Note: the PDK is modified. The flow below ran on IHP SG13G2 with a modified .lib file, in which the cells' delays, pin capacitances and power were randomly rescaled. The results are therefore not those of the original IHP SG13G2. The other PDK files (.lef, .gds, wire RC) are unchanged.

<file path="src/rtl/gray_seq_ctrl.sv">
// -----------------------------------------------------------------------------
// gray_seq_ctrl
//
// Scans a binary index from a start code to an end code, one step per
// downstream transfer, and presents each index together with its Gray code.
// The scan may count up or down and may wrap through the all-ones/zero
// boundary. Each word is held for as long as the consumer stalls.
//
// Ports
//   clk    in   1        clock, all state changes on the rising edge
//   rst_n  in   1        asynchronous active-low reset
//   start  in   1        begin a scan (only looked at while idle)
//   abort  in   1        drop the scan in progress, back to idle
//   dir    in   1        0 = count up, 1 = count down (captured at start)
//   first  in   WIDTH    scan start code (captured at start)
//   last   in   WIDTH    scan end code (captured at start)
//   ready  in   1        downstream accepts the word offered this cycle
//   bin    out  WIDTH    current binary index
//   gray   out  WIDTH    Gray code of bin
//   valid  out  1        bin/gray hold a word offered downstream
//   busy   out  1        scan in progress (same as valid)
//   done   out  1        one-cycle pulse after the final transfer
//   count  out  WIDTH+1  words transferred in the current or last scan
// -----------------------------------------------------------------------------
module gray_seq_ctrl #(
  parameter int WIDTH = 4
) (
  input  logic             clk,
  input  logic             rst_n,
  input  logic             start,
  input  logic             abort,
  input  logic             dir,
  input  logic [WIDTH-1:0] first,
  input  logic [WIDTH-1:0] last,
  input  logic             ready,
  output logic [WIDTH-1:0] bin,
  output logic [WIDTH-1:0] gray,
  output logic             valid,
  output logic             busy,
  output logic             done,
  output logic [WIDTH:0]   count
);

  typedef enum logic [1:0] {
    IDLE = 2'd0,
    RUN  = 2'd1,
    DONE = 2'd2
  } state_t;

  localparam logic [WIDTH-1:0] BIN_ONE = {{(WIDTH-1){1'b0}}, 1'b1};
  localparam logic [WIDTH:0]   CNT_ONE = {{WIDTH{1'b0}}, 1'b1};

  state_t           state_reg, state_next;
  logic [WIDTH-1:0] bin_reg,   bin_next;
  logic [WIDTH:0]   count_reg, count_next;
  logic             dir_reg,   dir_next;
  logic [WIDTH-1:0] last_reg,  last_next;

  logic             xfer;
  logic             at_last;

  // ---------------------------------------------------------------------------
  // State and datapath registers
  // ---------------------------------------------------------------------------
  always_ff @(posedge clk or negedge rst_n) begin
    if (!rst_n) begin
      state_reg <= IDLE;
      bin_reg   <= '0;
      count_reg <= '0;
      dir_reg   <= 1'b0;
      last_reg  <= '0;
    end else begin
      state_reg <= state_next;
      bin_reg   <= bin_next;
      count_reg <= count_next;
      dir_reg   <= dir_next;
      last_reg  <= last_next;
    end
  end

  // A transfer only exists in RUN and only when abort is not pulling the
  // scan down; abort wins over both ready and completion.
  assign xfer    = (state_reg == RUN) && ready && !abort;
  assign at_last = (bin_reg == last_reg);

  // ---------------------------------------------------------------------------
  // Next-state / datapath logic
  // ---------------------------------------------------------------------------
  always_comb begin
    state_next = state_reg;
    bin_next   = bin_reg;
    count_next = count_reg;
    dir_next   = dir_reg;
    last_next  = last_reg;

    case (state_reg)
      IDLE: begin
        // bin and count keep the results of the previous scan while idle.
        if (start && !abort) begin
          state_next = RUN;
          bin_next   = first;
          count_next = '0;
          dir_next   = dir;
          last_next  = last;
        end
      end

      RUN: begin
        if (abort) begin
          state_next = IDLE;
        end else if (xfer) begin
          count_next = count_reg + CNT_ONE;
          if (at_last) begin
            // The final word stays on bin so the result is visible afterwards.
            state_next = DONE;
          end else if (dir_reg) begin
            // Modular arithmetic gives the wrap 0 -> all-ones for free.
            bin_next = bin_reg - BIN_ONE;
          end else begin
            bin_next = bin_reg + BIN_ONE;
          end
        end
      end

      DONE: begin
        // Single-cycle pulse state; abort also lands in IDLE, so there is
        // nothing extra to do for it here.
        state_next = IDLE;
      end

      default: begin
        state_next = IDLE;
      end
    endcase
  end

  // ---------------------------------------------------------------------------
  // Outputs
  // ---------------------------------------------------------------------------
  assign bin   = bin_reg;
  assign count = count_reg;
  assign valid = (state_reg == RUN);
  assign busy  = valid;
  assign done  = (state_reg == DONE);

  // Gray code straight from the bin register: each bit is the XOR of the
  // matching binary bit and its upper neighbour, the MSB passes through.
  genvar gi;
  generate
    for (gi = 0; gi < WIDTH - 1; gi++) begin : g_gray
      assign gray[gi] = bin_reg[gi] ^ bin_reg[gi+1];
    end
  endgenerate
  assign gray[WIDTH-1] = bin_reg[WIDTH-1];

endmodule

</file>
<file path="config.mk">
export PLATFORM = ihp-sg13g2
export DESIGN_NAME = gray_seq_ctrl
export DESIGN_NICKNAME = d
export VERILOG_FILES = /design/src/rtl/gray_seq_ctrl.sv
export SDC_FILE = /design/constraint.sdc
export NUM_CORES = 1
export LEC_CHECK = 0
export BUFFER_PORTS_ARGS = -buffer_cell sg13g2_buf_2
export CAP_MARGIN = 20
export CORE_AREA = 20 20 83 86
export CTS_CLUSTER_SIZE = 4
export DETAILED_ROUTE_END_ITERATION = 16
export DIE_AREA = 0 0 103 106
export GPL_TIMING_DRIVEN = 0
export LIB_FILES = /design/modified/sg13g2_stdcell_typ_1p20V_25C.lib
export PLACE_DENSITY = 0.7
export SLEW_MARGIN = 10
export SYNTH_ARGS = -nofsm -noshare
export SYNTH_HDL_FRONTEND = slang
export SYNTH_SLANG_ARGS = --single-unit
</file>
<file path="constraint.sdc">
create_clock -name clk -period 0.9 [get_ports clk]
set_input_delay 0.045 -clock clk [delete_from_list [all_inputs] [get_ports clk]]
set_output_delay 0.045 -clock clk [all_outputs]
set_load 0.05 [all_outputs]
</file>
<file path="ihp-sg13g2_excerpts/config.mk">
# Some lines of ihp-sg13g2/config.mk
# A value set with ?= is a default, which the design's own settings replace.
export DONT_USE_CELLS += \
sg13g2_lgcp_1 \
sg13g2_sighold \
sg13g2_slgcp_1 \
sg13g2_dfrbp_2
export IO_PLACER_V ?= Metal2
export IO_PLACER_H ?= Metal3
export MIN_ROUTING_LAYER    ?= Metal2
export MAX_ROUTING_LAYER    ?= Metal5
</file>
<file path="ihp-sg13g2_excerpts/tech.lef">
# Some lines of ihp-sg13g2/lef/sg13g2_tech.lef
LAYER Metal2
  TYPE ROUTING ;
  DIRECTION VERTICAL ;
  PITCH 0.48 ;
  WIDTH 0.20 ;
END Metal2
LAYER Metal3
  TYPE ROUTING ;
  DIRECTION HORIZONTAL ;
  PITCH 0.42 ;
  WIDTH 0.20 ;
END Metal3
LAYER Metal4
  TYPE ROUTING ;
  DIRECTION VERTICAL ;
  PITCH 0.48 ;
  WIDTH 0.20 ;
END Metal4
LAYER Metal5
  TYPE ROUTING ;
  DIRECTION HORIZONTAL ;
  PITCH 0.42 ;
  WIDTH 0.20 ;
END Metal5
# Some lines of ihp-sg13g2/lef/sg13g2_stdcell.lef
SITE CoreSite
  CLASS CORE ;
  SIZE 0.48 BY 3.78 ;
END CoreSite
</file>
<file path="ihp-sg13g2_excerpts/setRC.tcl">
# Some lines of ihp-sg13g2/setRC.tcl
# Resistance in kohm and capacitance in pF, per um of wire. Final timing uses extracted values instead.
set_layer_rc -layer Metal2 -resistance 2.53519E-03 -capacitance 1.69121E-04
set_layer_rc -layer Metal3 -resistance 1.54329E-03 -capacitance 1.82832E-04
set_layer_rc -layer Metal4 -resistance 6.31424E-04 -capacitance 1.66454E-04
set_layer_rc -layer Metal5 -resistance 6.84051E-04 -capacitance 8.57431E-05
set_wire_rc -signal -resistance 2.07259E-03 -capacitance 1.73072E-04
set_wire_rc -clock -resistance 2.48603E-03 -capacitance 1.44812E-04
</file>
<file path="ihp-sg13g2_excerpts/modified/cells.lib">
/* modified .lib: these are not the original PDK's values */
/* Excerpt of the modified library that the flow read. Cells: for some kinds of gate, the type with
   the most instances after synthesis of the first run. It also covers part of the worst setup path
   after synthesis of the first run. Some of that path's arcs have their delay table, with only the
   index points near the path's slews and loads. Of an arc's conditions, only those that set its
   delay on the path are kept. Further tables are examples, with their first few index points only.
   Other cells, attributes and tables are omitted. */
/* /design/modified/sg13g2_stdcell_typ_1p20V_25C.lib (modified) */
library (sg13g2_stdcell_typ_1p20V_25C) {
  delay_model : table_lookup;
  capacitive_load_unit (1,pf);
  leakage_power_unit : "1pW";
  time_unit : "1ns";
  voltage_unit : "1V";
  input_threshold_pct_fall : 50;
  input_threshold_pct_rise : 50;
  nom_voltage : 1.2;
  output_threshold_pct_fall : 50;
  output_threshold_pct_rise : 50;
  slew_lower_threshold_pct_fall : 20;
  slew_lower_threshold_pct_rise : 20;
  slew_upper_threshold_pct_fall : 80;
  slew_upper_threshold_pct_rise : 80;
  power_lut_template (POWER_7x7ds1) {
    variable_1 : input_transition_time;
    variable_2 : total_output_net_capacitance;
  }
  lu_table_template (TIMING_DELAY_7x7ds1) {
    variable_1 : input_net_transition;
    variable_2 : total_output_net_capacitance;
  }
  power_lut_template (passive_POWER_7x1ds1) {
    variable_1 : input_transition_time;
  }
  cell (sg13g2_a21oi_1) {
    area : 9.072;
    cell_leakage_power : 180.874;
    pin (Y) {
      direction : "output";
      function : "!((A1*A2)+B1)";
      timing () {
        related_pin : "B1";
        timing_sense : negative_unate;
        timing_type : combinational;
        when : "(A1 * !A2)";
        cell_rise (TIMING_DELAY_7x7ds1) {
          index_1 ("0.0186, 0.0966, 0.174");
          index_2 ("0.001, 0.0234, 0.039");
          values ( \
            "0.0340739, 0.136969, 0.206714", \
            "0.0550351, 0.164102, 0.234038", \
            "0.0678084, 0.189977, 0.260642" \
          );
        }
      }
    }
    pin (A1) {
      direction : "input";
      capacitance : 0.00349615;
      rise_capacitance : 0.00346367;
      fall_capacitance : 0.00352863;
    }
    pin (A2) {
      direction : "input";
      capacitance : 0.00353741;
      rise_capacitance : 0.00359115;
      fall_capacitance : 0.00348367;
    }
    pin (B1) {
      direction : "input";
      capacitance : 0.00333882;
      rise_capacitance : 0.00342061;
      fall_capacitance : 0.00325704;
    }
  }
  cell (sg13g2_and2_1) {
    area : 9.072;
    cell_leakage_power : 167.884;
    pin (X) {
      direction : "output";
      function : "(A*B)";
      timing () {
        related_pin : "A";
        timing_sense : positive_unate;
        timing_type : combinational;
        cell_rise (TIMING_DELAY_7x7ds1) {
          index_1 ("0.0186, 0.0966");
          index_2 ("0.001, 0.0234, 0.039");
          values ( \
            "0.0483972, 0.0986099, 0.130513", \
            "0.0718957, 0.122819, 0.154667" \
          );
        }
      }
    }
    pin (A) {
      direction : "input";
      capacitance : 0.00231373;
      rise_capacitance : 0.00231538;
      fall_capacitance : 0.00231207;
    }
    pin (B) {
      direction : "input";
      capacitance : 0.00230787;
      rise_capacitance : 0.00235644;
      fall_capacitance : 0.00225929;
    }
  }
  cell (sg13g2_buf_8) {
    area : 23.5872;
    cell_leakage_power : 1343.82;
    pin (X) {
      direction : "output";
      function : "A";
      timing () {
        related_pin : "A";
        timing_sense : positive_unate;
        timing_type : combinational;
        cell_rise (TIMING_DELAY_7x7ds1) {
          index_1 ("0.0966, 0.174, 0.3294");
          index_2 ("0.001, 0.1872");
          values ( \
            "0.118972, 0.212973", \
            "0.150211, 0.246705", \
            "0.195382, 0.297544" \
          );
        }
      }
    }
    pin (A) {
      direction : "input";
      capacitance : 0.00822315;
      rise_capacitance : 0.0083605;
      fall_capacitance : 0.00808581;
    }
  }
  cell (sg13g2_dfrbpq_1) {
    area : 48.9888;
    cell_leakage_power : 556.462;
    pin (Q) {
      direction : "output";
      function : "IQ";
      timing () {
        related_pin : "CLK";
        timing_sense : non_unate;
        timing_type : rising_edge;
        cell_rise (TIMING_DELAY_7x7ds1) {
          index_1 ("0.0186, 0.0966");
          index_2 ("0.0234, 0.039, 0.0648");
          values ( \
            "0.261436, 0.312549, 0.397356", \
            "0.306448, 0.357698, 0.442082" \
          );
        }
      }
    }
    pin (CLK) {
      direction : "input";
      capacitance : 0.00229883;
      rise_capacitance : 0.00246456;
      fall_capacitance : 0.00210549;
      internal_power () {
        rise_power (passive_POWER_7x1ds1) {
          index_1 ("0.0186, 0.0966, 0.174");
          values ( \
            "0.0214308, 0.0206814, 0.0207326" \
          );
        }
      }
    }
    pin (D) {
      direction : "input";
      capacitance : 0.00117828;
      rise_capacitance : 0.00116991;
      fall_capacitance : 0.00118667;
    }
    pin (RESET_B) {
      direction : "input";
      capacitance : 0.00422193;
      rise_capacitance : 0.00423017;
      fall_capacitance : 0.00421506;
    }
    ff (IQ,IQN) {
      clear : "RESET_B'";
      clocked_on : "CLK";
      next_state : "D";
    }
  }
  cell (sg13g2_inv_1) {
    area : 5.4432;
    cell_leakage_power : 132.307;
    pin (Y) {
      direction : "output";
      function : "!(A)";
      timing () {
        related_pin : "A";
        timing_sense : negative_unate;
        timing_type : combinational;
        cell_rise (TIMING_DELAY_7x7ds1) {
          index_1 ("0.0186, 0.0966, 0.174");
          index_2 ("0.001, 0.0234");
          values ( \
            "0.0166574, 0.0687665", \
            "0.0322651, 0.103177", \
            "0.040062, 0.130434" \
          );
        }
      }
    }
    pin (A) {
      direction : "input";
      capacitance : 0.00272408;
      rise_capacitance : 0.00277324;
      fall_capacitance : 0.00267492;
    }
  }
  cell (sg13g2_mux2_1) {
    area : 18.144;
    cell_leakage_power : 423.703;
    pin (X) {
      direction : "output";
      function : "(!S*A0)+(S*A1)";
      timing () {
        related_pin : "A0";
        timing_sense : positive_unate;
        timing_type : combinational;
        cell_rise (TIMING_DELAY_7x7ds1) {
          index_1 ("0.0186, 0.0966, 0.174");
          index_2 ("0.001, 0.0234");
          values ( \
            "0.0785401, 0.148746", \
            "0.113845, 0.184382", \
            "0.13787, 0.209294" \
          );
        }
      }
      internal_power () {
        related_pin : "S";
        rise_power (POWER_7x7ds1) {
          index_1 ("0.0186, 0.0966");
          index_2 ("0.001, 0.0234, 0.039");
          values ( \
            "0.0131613, 0.0137132, 0.0137531", \
            "0.0130289, 0.0135528, 0.0136374" \
          );
        }
      }
    }
    pin (A0) {
      direction : "input";
      capacitance : 0.00325324;
      rise_capacitance : 0.00330292;
      fall_capacitance : 0.00320355;
    }
    pin (A1) {
      direction : "input";
      capacitance : 0.00337499;
      rise_capacitance : 0.00342447;
      fall_capacitance : 0.00332551;
    }
    pin (S) {
      direction : "input";
      capacitance : 0.00590886;
      rise_capacitance : 0.00596301;
      fall_capacitance : 0.00585472;
    }
  }
  cell (sg13g2_nand2_1) {
    area : 7.2576;
    cell_leakage_power : 172.241;
    pin (Y) {
      direction : "output";
      function : "!(A*B)";
      timing () {
        related_pin : "A";
        timing_sense : negative_unate;
        timing_type : combinational;
        cell_rise (TIMING_DELAY_7x7ds1) {
          index_1 ("0.0186, 0.0966, 0.174");
          index_2 ("0.001, 0.0234, 0.039");
          values ( \
            "0.0243083, 0.0929405, 0.139203", \
            "0.046765, 0.138579, 0.186491", \
            "0.0579719, 0.17474, 0.228374" \
          );
        }
      }
    }
    pin (A) {
      direction : "input";
      capacitance : 0.00300137;
      rise_capacitance : 0.00304475;
      fall_capacitance : 0.00295799;
    }
    pin (B) {
      direction : "input";
      capacitance : 0.00309724;
      rise_capacitance : 0.00321987;
      fall_capacitance : 0.00297461;
    }
  }
  cell (sg13g2_nor2_1) {
    area : 7.2576;
    cell_leakage_power : 153.408;
    pin (Y) {
      direction : "output";
      function : "!(A+B)";
      timing () {
        related_pin : "B";
        timing_sense : negative_unate;
        timing_type : combinational;
        cell_fall (TIMING_DELAY_7x7ds1) {
          index_1 ("0.0186, 0.0966");
          index_2 ("0.001, 0.0234");
          values ( \
            "0.0225969, 0.0759528", \
            "0.0444924, 0.123374" \
          );
        }
      }
    }
    pin (A) {
      direction : "input";
      capacitance : 0.00334475;
      rise_capacitance : 0.0033134;
      fall_capacitance : 0.0033761;
    }
    pin (B) {
      direction : "input";
      capacitance : 0.00321097;
      rise_capacitance : 0.00329205;
      fall_capacitance : 0.00312987;
    }
  }
  cell (sg13g2_o21ai_1) {
    area : 9.072;
    cell_leakage_power : 182.362;
    pin (Y) {
      direction : "output";
      function : "!((A1+A2)*B1)";
      timing () {
        related_pin : "A1";
        timing_sense : negative_unate;
        timing_type : combinational;
        cell_rise (TIMING_DELAY_7x7ds1) {
          index_1 ("0.0186, 0.0966");
          index_2 ("0.001, 0.0234");
          values ( \
            "0.082215, 0.275061", \
            "0.117278, 0.314919" \
          );
        }
      }
    }
    pin (A1) {
      direction : "input";
      capacitance : 0.00276467;
      rise_capacitance : 0.00284063;
      fall_capacitance : 0.00268871;
    }
    pin (A2) {
      direction : "input";
      capacitance : 0.00273929;
      rise_capacitance : 0.00289258;
      fall_capacitance : 0.002586;
    }
    pin (B1) {
      direction : "input";
      capacitance : 0.0026319;
      rise_capacitance : 0.00270569;
      fall_capacitance : 0.0025581;
    }
  }
  cell (sg13g2_or3_1) {
    area : 12.7008;
    cell_leakage_power : 170.692;
    pin (X) {
      direction : "output";
      function : "(A+B+C)";
      timing () {
        related_pin : "A";
        timing_sense : positive_unate;
        timing_type : combinational;
        cell_rise (TIMING_DELAY_7x7ds1) {
          index_1 ("0.0186, 0.0966, 0.174");
          index_2 ("0.001, 0.0234");
          values ( \
            "0.065202, 0.133519", \
            "0.106496, 0.175212", \
            "0.134571, 0.20439" \
          );
        }
      }
    }
    pin (A) {
      direction : "input";
      capacitance : 0.00217915;
      rise_capacitance : 0.00218804;
      fall_capacitance : 0.00217027;
    }
    pin (B) {
      direction : "input";
      capacitance : 0.00212321;
      rise_capacitance : 0.00215408;
      fall_capacitance : 0.00209234;
    }
    pin (C) {
      direction : "input";
      capacitance : 0.00201859;
      rise_capacitance : 0.00209949;
      fall_capacitance : 0.0019377;
    }
  }
  cell (sg13g2_xor2_1) {
    area : 14.5152;
    cell_leakage_power : 206.995;
    pin (X) {
      direction : "output";
      function : "(A^B)";
      timing () {
        related_pin : "A";
        timing_sense : positive_unate;
        timing_type : combinational;
        when : "!B";
        cell_rise (TIMING_DELAY_7x7ds1) {
          index_1 ("0.0186, 0.0966");
          index_2 ("0.0234, 0.039, 0.0648");
          values ( \
            "0.170681, 0.245756, 0.369387", \
            "0.200718, 0.275978, 0.399735" \
          );
        }
      }
      internal_power () {
        related_pin : "B";
        rise_power (POWER_7x7ds1) {
          index_1 ("0.0186, 0.0966");
          index_2 ("0.001, 0.0234");
          values ( \
            "0.0118003, 0.011105", \
            "0.010643, 0.0105508" \
          );
        }
      }
    }
    pin (A) {
      direction : "input";
      capacitance : 0.00551546;
      rise_capacitance : 0.0055811;
      fall_capacitance : 0.0054498;
    }
    pin (B) {
      direction : "input";
      capacitance : 0.00493019;
      rise_capacitance : 0.0050081;
      fall_capacitance : 0.00485227;
    }
  }
}
</file>
# results with the modified .lib
## Yosys cells after proc, flatten, opt, wreduce, memory -nomap -nowiden

Index checks and enable logic that the tools add are counted.

| storage, ports and cells | value |
|---|---|
| register bits after elaboration | 16 |
| bits in latches | 0 |
| memory bits (writable) | 0 |
| bits in read-only memories | 0 |
| output and inout port bits | 16 |
| logic and storage cells | 45 |
| memories kept | 0 |

| operators by class | value |
|---|---|
| add/subtract/negate cells | 3 |
| multipliers | 0 |
| div/mod/pow operators | 0 |
| magnitude comparators | 0 |
| equal/unequal tests | 9 |
| shift operators | 0 |
| mux-type cells | 15 |
| bitwise logic cells | 3 |
| reduce and logical (&&, ||, !) cells | 10 |

Operators with widths:

| operator | count |
|---|---|
| 4-bit two-way mux | 5 |
| 5-bit two-way mux | 3 |
| 5-bit one-hot mux with 2 select lines | 1 |
| 2-bit two-way mux | 4 |
| 4-bit one-hot mux with 2 select lines | 1 |
| 2-bit != test, second input constant | 3 |
| 3-bit by 2-bit != test with 1-bit output, second input constant | 2 |
| 5-bit by 1-bit adder with 5-bit output, second input constant | 1 |
| 5-bit AND reduction | 1 |
| 4-bit by 1-bit adder with 4-bit output, second input constant | 1 |
| 4-bit == test | 1 |
| 2-bit one-hot mux with 2 select lines | 1 |
| 4-bit AND reduction | 1 |
| 4-bit by 1-bit subtractor with 4-bit output, second input constant | 1 |
| 1-bit logical AND | 3 |
| 3-bit AND reduction | 1 |
| 1-bit bitwise XOR | 3 |
| 2-bit by 1-bit == test with 1-bit output, second input constant | 1 |
| 2-bit == test, second input constant | 1 |
| 2-bit zero test | 1 |
| 2-bit by 1-bit != test with 1-bit output, second input constant | 1 |
| 2-bit AND reduction | 1 |
| 2-bit nonzero test | 1 |
| 1-bit zero test | 1 |

## Depth between registers and ports, before layout

Gate-level depths: netlist of the first run.

| logic depth | value |
|---|---|
| word-level depth | 6 |
| depth in mapped cells | 6 |
| gate-level depth less buffers | 6 |

## Worst setup path before layout of the first run

OpenSTA, ideal clock, no wires.

| timing path | value |
|---|---|
| kind | register to register |
| from | reg bin_reg[1] (netlist: bin[1]) |
| to | reg bin_reg[1] (netlist: bin[1]) |
| setup time | 145 ps |
| arrival time | 1186 ps |
| setup slack | -431 ps |
| cell stages (with the launch flop) | 7 |
| path buffers | 1 |
| clock period less this slack | 1331 ps |
| cells stage by stage | dfrbpq_1 > buf_8 > xor2_1 > xnor2_1 > nor2_1 > a21oi_1 > a21oi_1 |

| between the ends | value |
|---|---|
| longest elaborated chain between the ends | 6 |
| elaborated cells on any way between the ends | 10 |
| classes of those cells | 2 x add/sub; 2 x eq/ne; 5 x mux; 1 x reduce/logical |

Ends and longest elaborated chain:

| item | line | text |
|---|---|---|
| from (decl) | 54 | `logic [WIDTH-1:0] bin_reg, bin_next;` |
| from (signal assigned) | 74 | `bin_reg <= bin_next;` |
| 4-bit by 1-bit adder with 4-bit output / 4-bit by 1-bit subtractor with 4-bit output (equally long branches) | 120, 118 |  |
| 4-bit two-way mux | 116 | `end else if (dir_reg) begin` |
| 4-bit two-way mux | 113 | `if (at_last) begin` |
| 4-bit two-way mux | 111 | `end else if (xfer) begin` |
| 4-bit two-way mux | 109 | `if (abort) begin` |
| 4-bit one-hot mux with 2 select lines | 96 | `case (state_reg)` |

Parallel ways exist; a longest one is shown, timed or not. The select of a mux whose other input is x is not followed.
A chain may end at the register's enable or synchronous reset.

## Final worst setup path of the first run

| timing path | value |
|---|---|
| from | reg bin_reg[0] (netlist: bin[0]) |
| to | reg bin_reg[2] (netlist: bin[2]) |

Same word-level chain as after synthesis.

## Use of the excerpt's cells after synthesis of the first run

Instances and area:

| cell | count | area (um^2) |
|---|---|---|
| dfrbpq_1 | 16 | 783.8 |
| xor2_1 | 11 | 159.7 |
| o21ai_1 | 8 | 72.6 |
| nor2_1 | 8 | 58.1 |
| mux2_1 | 5 | 90.7 |
| a21oi_1 | 5 | 45.4 |
| nand2_1 | 5 | 36.3 |
| inv_1 | 5 | 27.2 |
| and2_1 | 3 | 27.2 |
| buf_8 | 2 | 47.2 |
| or3_1 | 1 | 12.7 |
| other types (14) | 24 | 275.8 |
| total | 93 | 1636.6 |

## Worst setup path after synthesis of the first run, arc by arc

OpenSTA, ideal clock, no wires.

| start of the path | value |
|---|---|
| kind | register to register |
| clock arrival at the launching flip-flop | 0.0000 ns |

Arc by arc:

| cell | timing arc | edges | slew at the input (ns) | output load (pF) | cell delay (ns) |
|---|---|---|---|---|---|
| dfrbpq_1 | CLK->Q | rise->rise | 0.0000 | 0.0584 | 0.3655 |
| buf_8 | A->X | rise->rise | 0.2870 | 0.0312 | 0.1994 |
| xor2_1 | A->X | rise->rise | 0.0520 | 0.0549 | 0.3350 |
| xnor2_1 | B->Y | rise->rise | 0.3995 | 0.0033 | 0.1401 |
| nor2_1 | B->Y | rise->fall | 0.0964 | 0.0033 | 0.0524 |
| a21oi_1 | B1->Y | fall->rise | 0.0359 | 0.0036 | 0.0508 |
| a21oi_1 | A2->Y | rise->fall | 0.0497 | 0.0012 | 0.0431 |

| end of the path | value |
|---|---|
| arrival time | 1.1862 ns |
| data required time | 0.7552 ns |
| setup slack | -0.4310 ns |

# results with the modified .lib
==> run_results.csv, run 1 <==
group,metric,value,unit
status,status,"finished, violations left",
status,violations,"negative setup slack",
final_layout,layout.nets,177,
sta,period_minus_slack,1.09,ns
grt,grt_pass1_wl,5.72,mm
die,tap_cells,0,
worst_setup_path,crit_type,"reg2reg",
final_layout,stdcell_count,163,
final_layout,final_common_cell,"buf_2",
die,die_width,103,µm
power_and_ir_drop,p_leak,176,nW
final_layout,drive_gt1_share,41.7,%
worst_setup_path,cp-end-kind,"flip-flop",
detailed_routing,routed_wl,4.27,mm
die,fp.coreArea,3770,µm²
sta,fin_crit_sh,121,%
worst_setup_path,reg2reg_from,"bin[0]$_DFFE_PN0P_",
hold_path,whs_path_depth,3,
synth,synth_seq_area_share,47.9,%
run,cap_violations,0,
die,num_io_pins,30,
clocking,clk_latency,0.25,ns
final_layout,utilization,70.1,%
grt,grt-ovfl-total,0,
clocking,clk_pin_slew,0.07,ns
worst_setup_path,critPathRequiredTime,1.01,ns
worst_setup_path,reg2reg_to,"bin[2]$_DFFE_PN0P_",
synth,synth_ff_type,"dfrbpq_1",
detailed_routing,antenna_left,0,
detailed_routing,firstDrtPassIters,4,
detailed_routing,remaining_drc_errors,0,
sta,drv_fanout,0,
synth,yosysUniqueCellTypes,25,
power_and_ir_drop,peakVddDrop,0.00582,V
power_and_ir_drop,power,5.06,mW
sta,hold_violations,0,
die,dieArea,10900,µm²
synth,synth_cells,93,
sta,hold_ws,0.00918,ns
placed_design,place.gp.congestion,0.522,
grt,grt_max_degree,9,
worst_setup_path,rr_worst_depth,6,
synth,syn_area,1640,µm²
detailed_routing,vias_per_cell,5.69,
grt,grtUsageTotal,5.10,%
clocking,cts_buffer_depth,2,
clocking,h-tree-depth,2,
die,die_h,106,µm
hold_path,hold_end,"dir_reg$_DFFE_PN0P_",
final_layout,most-common-layout-cells,"buf_2 (28), buf_1 (19), buf_8 (16)",
grt,grt_pass1_vias,822,
final_layout,diodes,0,
worst_setup_path,critPathMaxFanout,3,
clocking,cts_tree,"done",
hold_path,hp-start,"dir",
die,rows,16,
sta,setup_violations,21,
synth,avgSynthCellArea,17.6,µm²
sta,max_freq,916,MHz
hold_path,worstHoldPathType,"in2reg",
synth,ys_seq_elements,16,
power_and_ir_drop,powerDensity,1910,nW/µm²
clocking,cts.sinks,16,
placed_design,numPortBuffers,29,
worst_setup_path,r2r_slack,-0.19,ns
grt,grt_antenna_before_repair,0,
worst_setup_path,worst_ep_arrival_time,1.20,ns
sta,skew,0.0130,ns
clocking,cts_root_buf,"buf_2",
detailed_routing,route.vias.total,927,
placed_design,dp_hpwl,2.51,mm
placed_design,place_inst,126,
sta,slew_violations,0,
sta,maxSlewHeadroom,88.9,%
worst_setup_path,critPathLaunchType,"flip-flop",
sta,worst_slack,-0.192,ns
final_layout,layout-area-overhead-vs-synth,61.6,%
detailed_routing,drtIter0Drc,69,
synth,yosys_warnings,1,
synth,synth_nets,107,
detailed_routing,avgRoutedWirePerCell,26.2,µm
die,start_util,43.4,%
final_layout,largest_reg_flops,5,
clocking,numCtsBuffers,5,
sta,worstMarginPinSlew,0.279,ns
sta,rsz0062_at_grt,"yes",
-- cells in the mapped netlist, types with 2 or more instances --
cell / instances / area [µm²]
a21oi_1: 5 / 45.4
and2_1: 3 / 27.2
buf_1: 2 / 14.5
buf_8: 2 / 47.2
dfrbpq_1: 16 / 784
inv_1: 5 / 27.2
mux2_1: 5 / 90.7
nand2_1: 5 / 36.3
nand2b_1: 4 / 36.3
nand3_1: 3 / 27.2
nand3b_1: 4 / 50.8
nor2_1: 8 / 58.1
nor4_2: 2 / 43.5
o21ai_1: 8 / 72.6
xor2_1: 11 / 160
-- worst max path at each step --
stage,slack (ns),start,depth (start not counted),endpoint
5_1_grt,-0.25,state_reg[0]$_DFFE_PN0P_,6,count[4]$_DFFE_PN0P_
3_3_place_gp,-0.20,bin[1]$_DFFE_PN0P_,6,bin[0]$_DFFE_PN0P_
3_5_place_dp,-0.34,state_reg[0]$_DFFE_PN0P_,4,last_reg[3]$_DFFE_PN0P_
6_report,-0.19,bin[0]$_DFFE_PN0P_,6,bin[2]$_DFFE_PN0P_
2_1_floorplan,-0.30,bin[1]$_DFFE_PN0P_,6,bin[1]$_DFFE_PN0P_
4_1_cts,-0.14,state_reg[0]$_DFFE_PN0P_,6,bin[0]$_DFFE_PN0P_
-- worst max-delay path, stage by stage, from the launching register on --
cell and delay (ns):
dfrbpq_2 0.27, buf_2 0.13, nand2b_1 0.12, o21ai_1 0.17
nand3_1 0.12, o21ai_1 0.07, a22oi_1 0.07
-- layout make-up --
class | count | area (µm²)
inverters | 5 | 30.8
repair buffers | 64 | 909
flip-flops and latches | 16 | 798
clock buffers | 7 | 59.9
plain buffers | 4 | 78.0
fillers | 172 | 1130
multi-input cells | 67 | 769
-- timing repair --
item,in CTS,in global routing
pin swaps,7,3
setup buffers,18,9
endpoints found under the hold margin,0,6
hold buffers,0,6
gates resized for setup,29,19
setup endpoints to repair,20,25
-- cells by family (layout without fill, tap and decap cells) --
kind of cell | count (synthesis) | count (layout) | share of synthesized area, %
AO/OA/AOI/OAI | 15 | 15 | 8.76
XOR/XNOR | 12 | 12 | 10.6
buffers and inverters | 10 | 80 | 5.99
flip-flops | 16 | 16 | 47.9
multiplexers | 5 | 5 | 5.54
AND/OR/NAND/NOR | 35 | 35 | 21.2
-- metal layers --
layer | share of wire (%) | GRT usage [%] | vias up | wire (µm)
Metal5 | 0 | 0 | - | 0
Metal4 | 6.9 | 0 | 0 | 293
Metal3 | 35 | 6.58 | 37 | 1510
Metal2 | 58 | 15.1 | 424 | 2470
Metal1 | - | - | 466 | -
-- power by group --
part	total (mW)	switching [mW]	internal (mW)
combinational	2.25	1.01	1.24
clock	0.297	0.156	0.141
sequential	2.52	0.130	2.38
-- stage by stage --
step | area (µm²) | setup TNS (ns) | setup WS, ns
2_1_floorplan | 1670 | -1.27 | -0.305
3_3_place_gp | 1930 | -1.31 | -0.195
3_5_place_dp | 1960 | -4.39 | -0.345
4_1_cts | 2330 | -1.64 | -0.142
5_1_grt | 2650 | -3.43 | -0.252
6_report | 2650 | -2.23 | -0.192
No activity file was read; power rests on OpenSTA's default activity.
==> run 2, diff against run 1 <==
--- a/constraint.sdc
+++ b/constraint.sdc
@@ -3,2 +3,2 @@
 set_output_delay 0.045 -clock clk [all_outputs]
-set_load 0.05 [all_outputs]
+set_load 0.02 [all_outputs]
# results with the modified .lib
==> run 2 against run 1 <==
The run still ends with negative setup slack unresolved; global-route usage shrank 0.48 points; non-clock buffer count down 9; via count shrank 13%; hold slack gained 0.014 ns; sequential power barely moved; clock skew shrank 0.0019 ns; register-to-register slack improved by 0.04 ns; critical endpoint is now bin[3]$_DFFE_PN0P_; highest routed layer unchanged; count of clock-buffer cells in the layout stayed put; largest power group unchanged.
==> run_results.csv, run 2 (synthesized netlist as in run 1, its figures left out) <==
group,metric,value,unit
worst_setup_path,r2r_slack,-0.15,ns
power_and_ir_drop,clkPwrFrac,6.7,%
power_and_ir_drop,power,4.14,mW
clocking,clk_latency,0.23,ns
final_layout,utilization,62.2,%
final_layout,multi_input_area,767,µm²
sta,hold_ws,0.0231,ns
sta,drv_fanout,0,
clocking,numCtsBuffers,5,
detailed_routing,antenna_left,0,
sta,setup_tns,-1.31,ns
final_layout,largest_reg_flops,5,
worst_setup_path,endpoint,"bin[3]$_DFFE_PN0P_",
sta,setup_violations,18,
worst_setup_path,rr_worst_depth,5,
grt,grt_pass1_wl,5.22,mm
worst_setup_path,critPathMaxFanout,8,
detailed_routing,route.vias.total,809,
power_and_ir_drop,swShare,20.6,%
die,die_h,106,µm
worst_setup_path,cp-end-kind,"flip-flop",
detailed_routing,firstDrtPassIters,4,
clocking,h-tree-depth,2,
power_and_ir_drop,p_sw,0.853,mW
final_layout,layout.nets,168,
die,start_util,43.4,%
worst_setup_path,critPathSlowestCell,"dfrbpq_2",
die,num_io_pins,30,
sta,fin_crit_sh,116,%
worst_setup_path,critPathRequiredTime,0.98,ns
sta,slew_violations,0,
worst_setup_path,worst-path-stages,5,
final_layout,diodes,0,
sta,rsz0062_at_grt,"yes",
worst_setup_path,cp_top_family,"flip-flops",
die,die_width,103,µm
status,status,"finished, violations left",
detailed_routing,remaining_drc_errors,0,
final_layout,final_common_cell,"buf_2",
worst_setup_path,reg2reg_to,"bin[3]$_DFFE_PN0P_",
detailed_routing,avgRoutedWirePerCell,22.4,µm
final_layout,drive_gt1_share,39.0,%
status,violations,"negative setup slack",
worst_setup_path,crit_type,"reg2reg",
final_layout,layout-area-overhead-vs-synth,43.3,%
die,dieArea,10900,µm²
sta,worstMarginPinSlew,0.252,ns
sta,skew,0.0111,ns
placed_design,place.gp.congestion,0.507,
grt,grtUsageTotal,4.61,%
clocking,cts_buffer_depth,2,
worst_setup_path,critPathBufInv,1,
die,rows,16,
grt,grt_pass1_vias,793,
die,fp.coreArea,3770,µm²
placed_design,numPortBuffers,29,
hold_path,worstHoldPathType,"in2reg",
power_and_ir_drop,p_leak,194,nW
clocking,cts.sinks,16,
power_and_ir_drop,p_comb_share,32.9,%
sta,hold_violations,0,
worst_setup_path,worstPathCellList,"xor2_1, nor4_2, a21oi_2, buf_1, a21oi_1",
sta,worst_slack,-0.147,ns
power_and_ir_drop,peakVddDrop,0.00887,V
clocking,clk_pin_slew,0.06,ns
worst_setup_path,worst_ep_arrival_time,1.13,ns
grt,grt_antenna_before_repair,0,
worst_setup_path,startpoint,"bin[0]$_DFFE_PN0P_",
power_and_ir_drop,p_seq_share,60.4,%
die,tap_cells,0,
sta,max_freq,955,MHz
worst_setup_path,reg2reg_from,"bin[0]$_DFFE_PN0P_",
grt,grt-ovfl-total,0,
clocking,cts_root_buf,"buf_2",
worst_setup_path,critPathLaunchType,"flip-flop",
detailed_routing,drtIter0Drc,32,
placed_design,dp_hpwl,2.52,mm
final_layout,nFillCells,198,
detailed_routing,vias_per_cell,5.25,
sta,maxSlewHeadroom,90.0,%
power_and_ir_drop,intPower,3.29,mW
final_layout,most-common-layout-cells,"buf_2 (35), buf_1 (18), xor2_1 (11)",
final_layout,ff_latch_area,795,µm²
run,cap_violations,0,
grt,grt_max_degree,9,
power_and_ir_drop,powerDensity,1770,nW/µm²
worst_setup_path,max_stage_delay,0.24,ns
placed_design,dp_slack,-0.336,ns
detailed_routing,routed_wl,3.45,mm
clocking,cts_tree,"done",
sta,period_minus_slack,1.05,ns
-- run 2: routing by layer --
layer	up-vias	wire (µm)	global-route usage, %
Metal5	-	0	0
Metal4	0	81	0
Metal3	14	1350	6.42
Metal2	352	2030	13.1
Metal1	443	-	-
-- run 2: cell type report --
cell class                      instances  area share, %
Buffer                                  3           2.32
Timing Repair Buffer                   56           27.3
Multi-Input combinational cell         67           32.7
Sequential cell                        16           33.9
Clock buffer                            7           2.55
Inverter                                5           1.24
-- run 2: repair_timing --
action	4_1_cts	5_1_grt
pin swaps	11	4
setup buffers	15	5
cloned	0	0
endpoints found under the hold margin	1	2
resized for setup	21	4
setup endpoints to repair	18	22
hold buffers	1	2
-- run 2: worst min path at each step --
stage	from	to	cells past startpoint
after floorplan	dir	dir_reg$_DFFE_PN0P_	2
after global placement	dir	dir_reg$_DFFE_PN0P_	3
after detailed placement	dir	dir_reg$_DFFE_PN0P_	3
after CTS	rst_n	last_reg[3]$_DFFE_PN0P_	1
after global routing	rst_n	last_reg[3]$_DFFE_PN0P_	1
final	last[3]	last_reg[3]$_DFFE_PN0P_	2
-- run 2: metrics by stage --
step / instances / area, µm²
2_1_floorplan: 93 / 1660
3_3_place_gp: 122 / 1920
3_5_place_dp: 126 / 1950
4_1_cts: 148 / 2290
5_1_grt: 154 / 2350
6_report: 154 / 2350
-- run 2: power groups by stage --
stage | Combinational, mW | Sequential, mW | Clock, mW
after detailed placement | 1.15 | 2.50 | 0
final | 1.36 | 2.50 | 0.279
after CTS | 1.37 | 2.49 | 0.285
after floorplan | 0.746 | 2.55 | 0
after global placement | 1.13 | 2.50 | 0
after global routing | 1.46 | 2.51 | 0.313
-- run 2: worst register-to-register path, stage by stage, from the launching register on --
cell      delay, ns
dfrbpq_2       0.24
xor2_1         0.10
nor4_2         0.23
a21oi_2        0.14
buf_1          0.13
a21oi_1        0.06
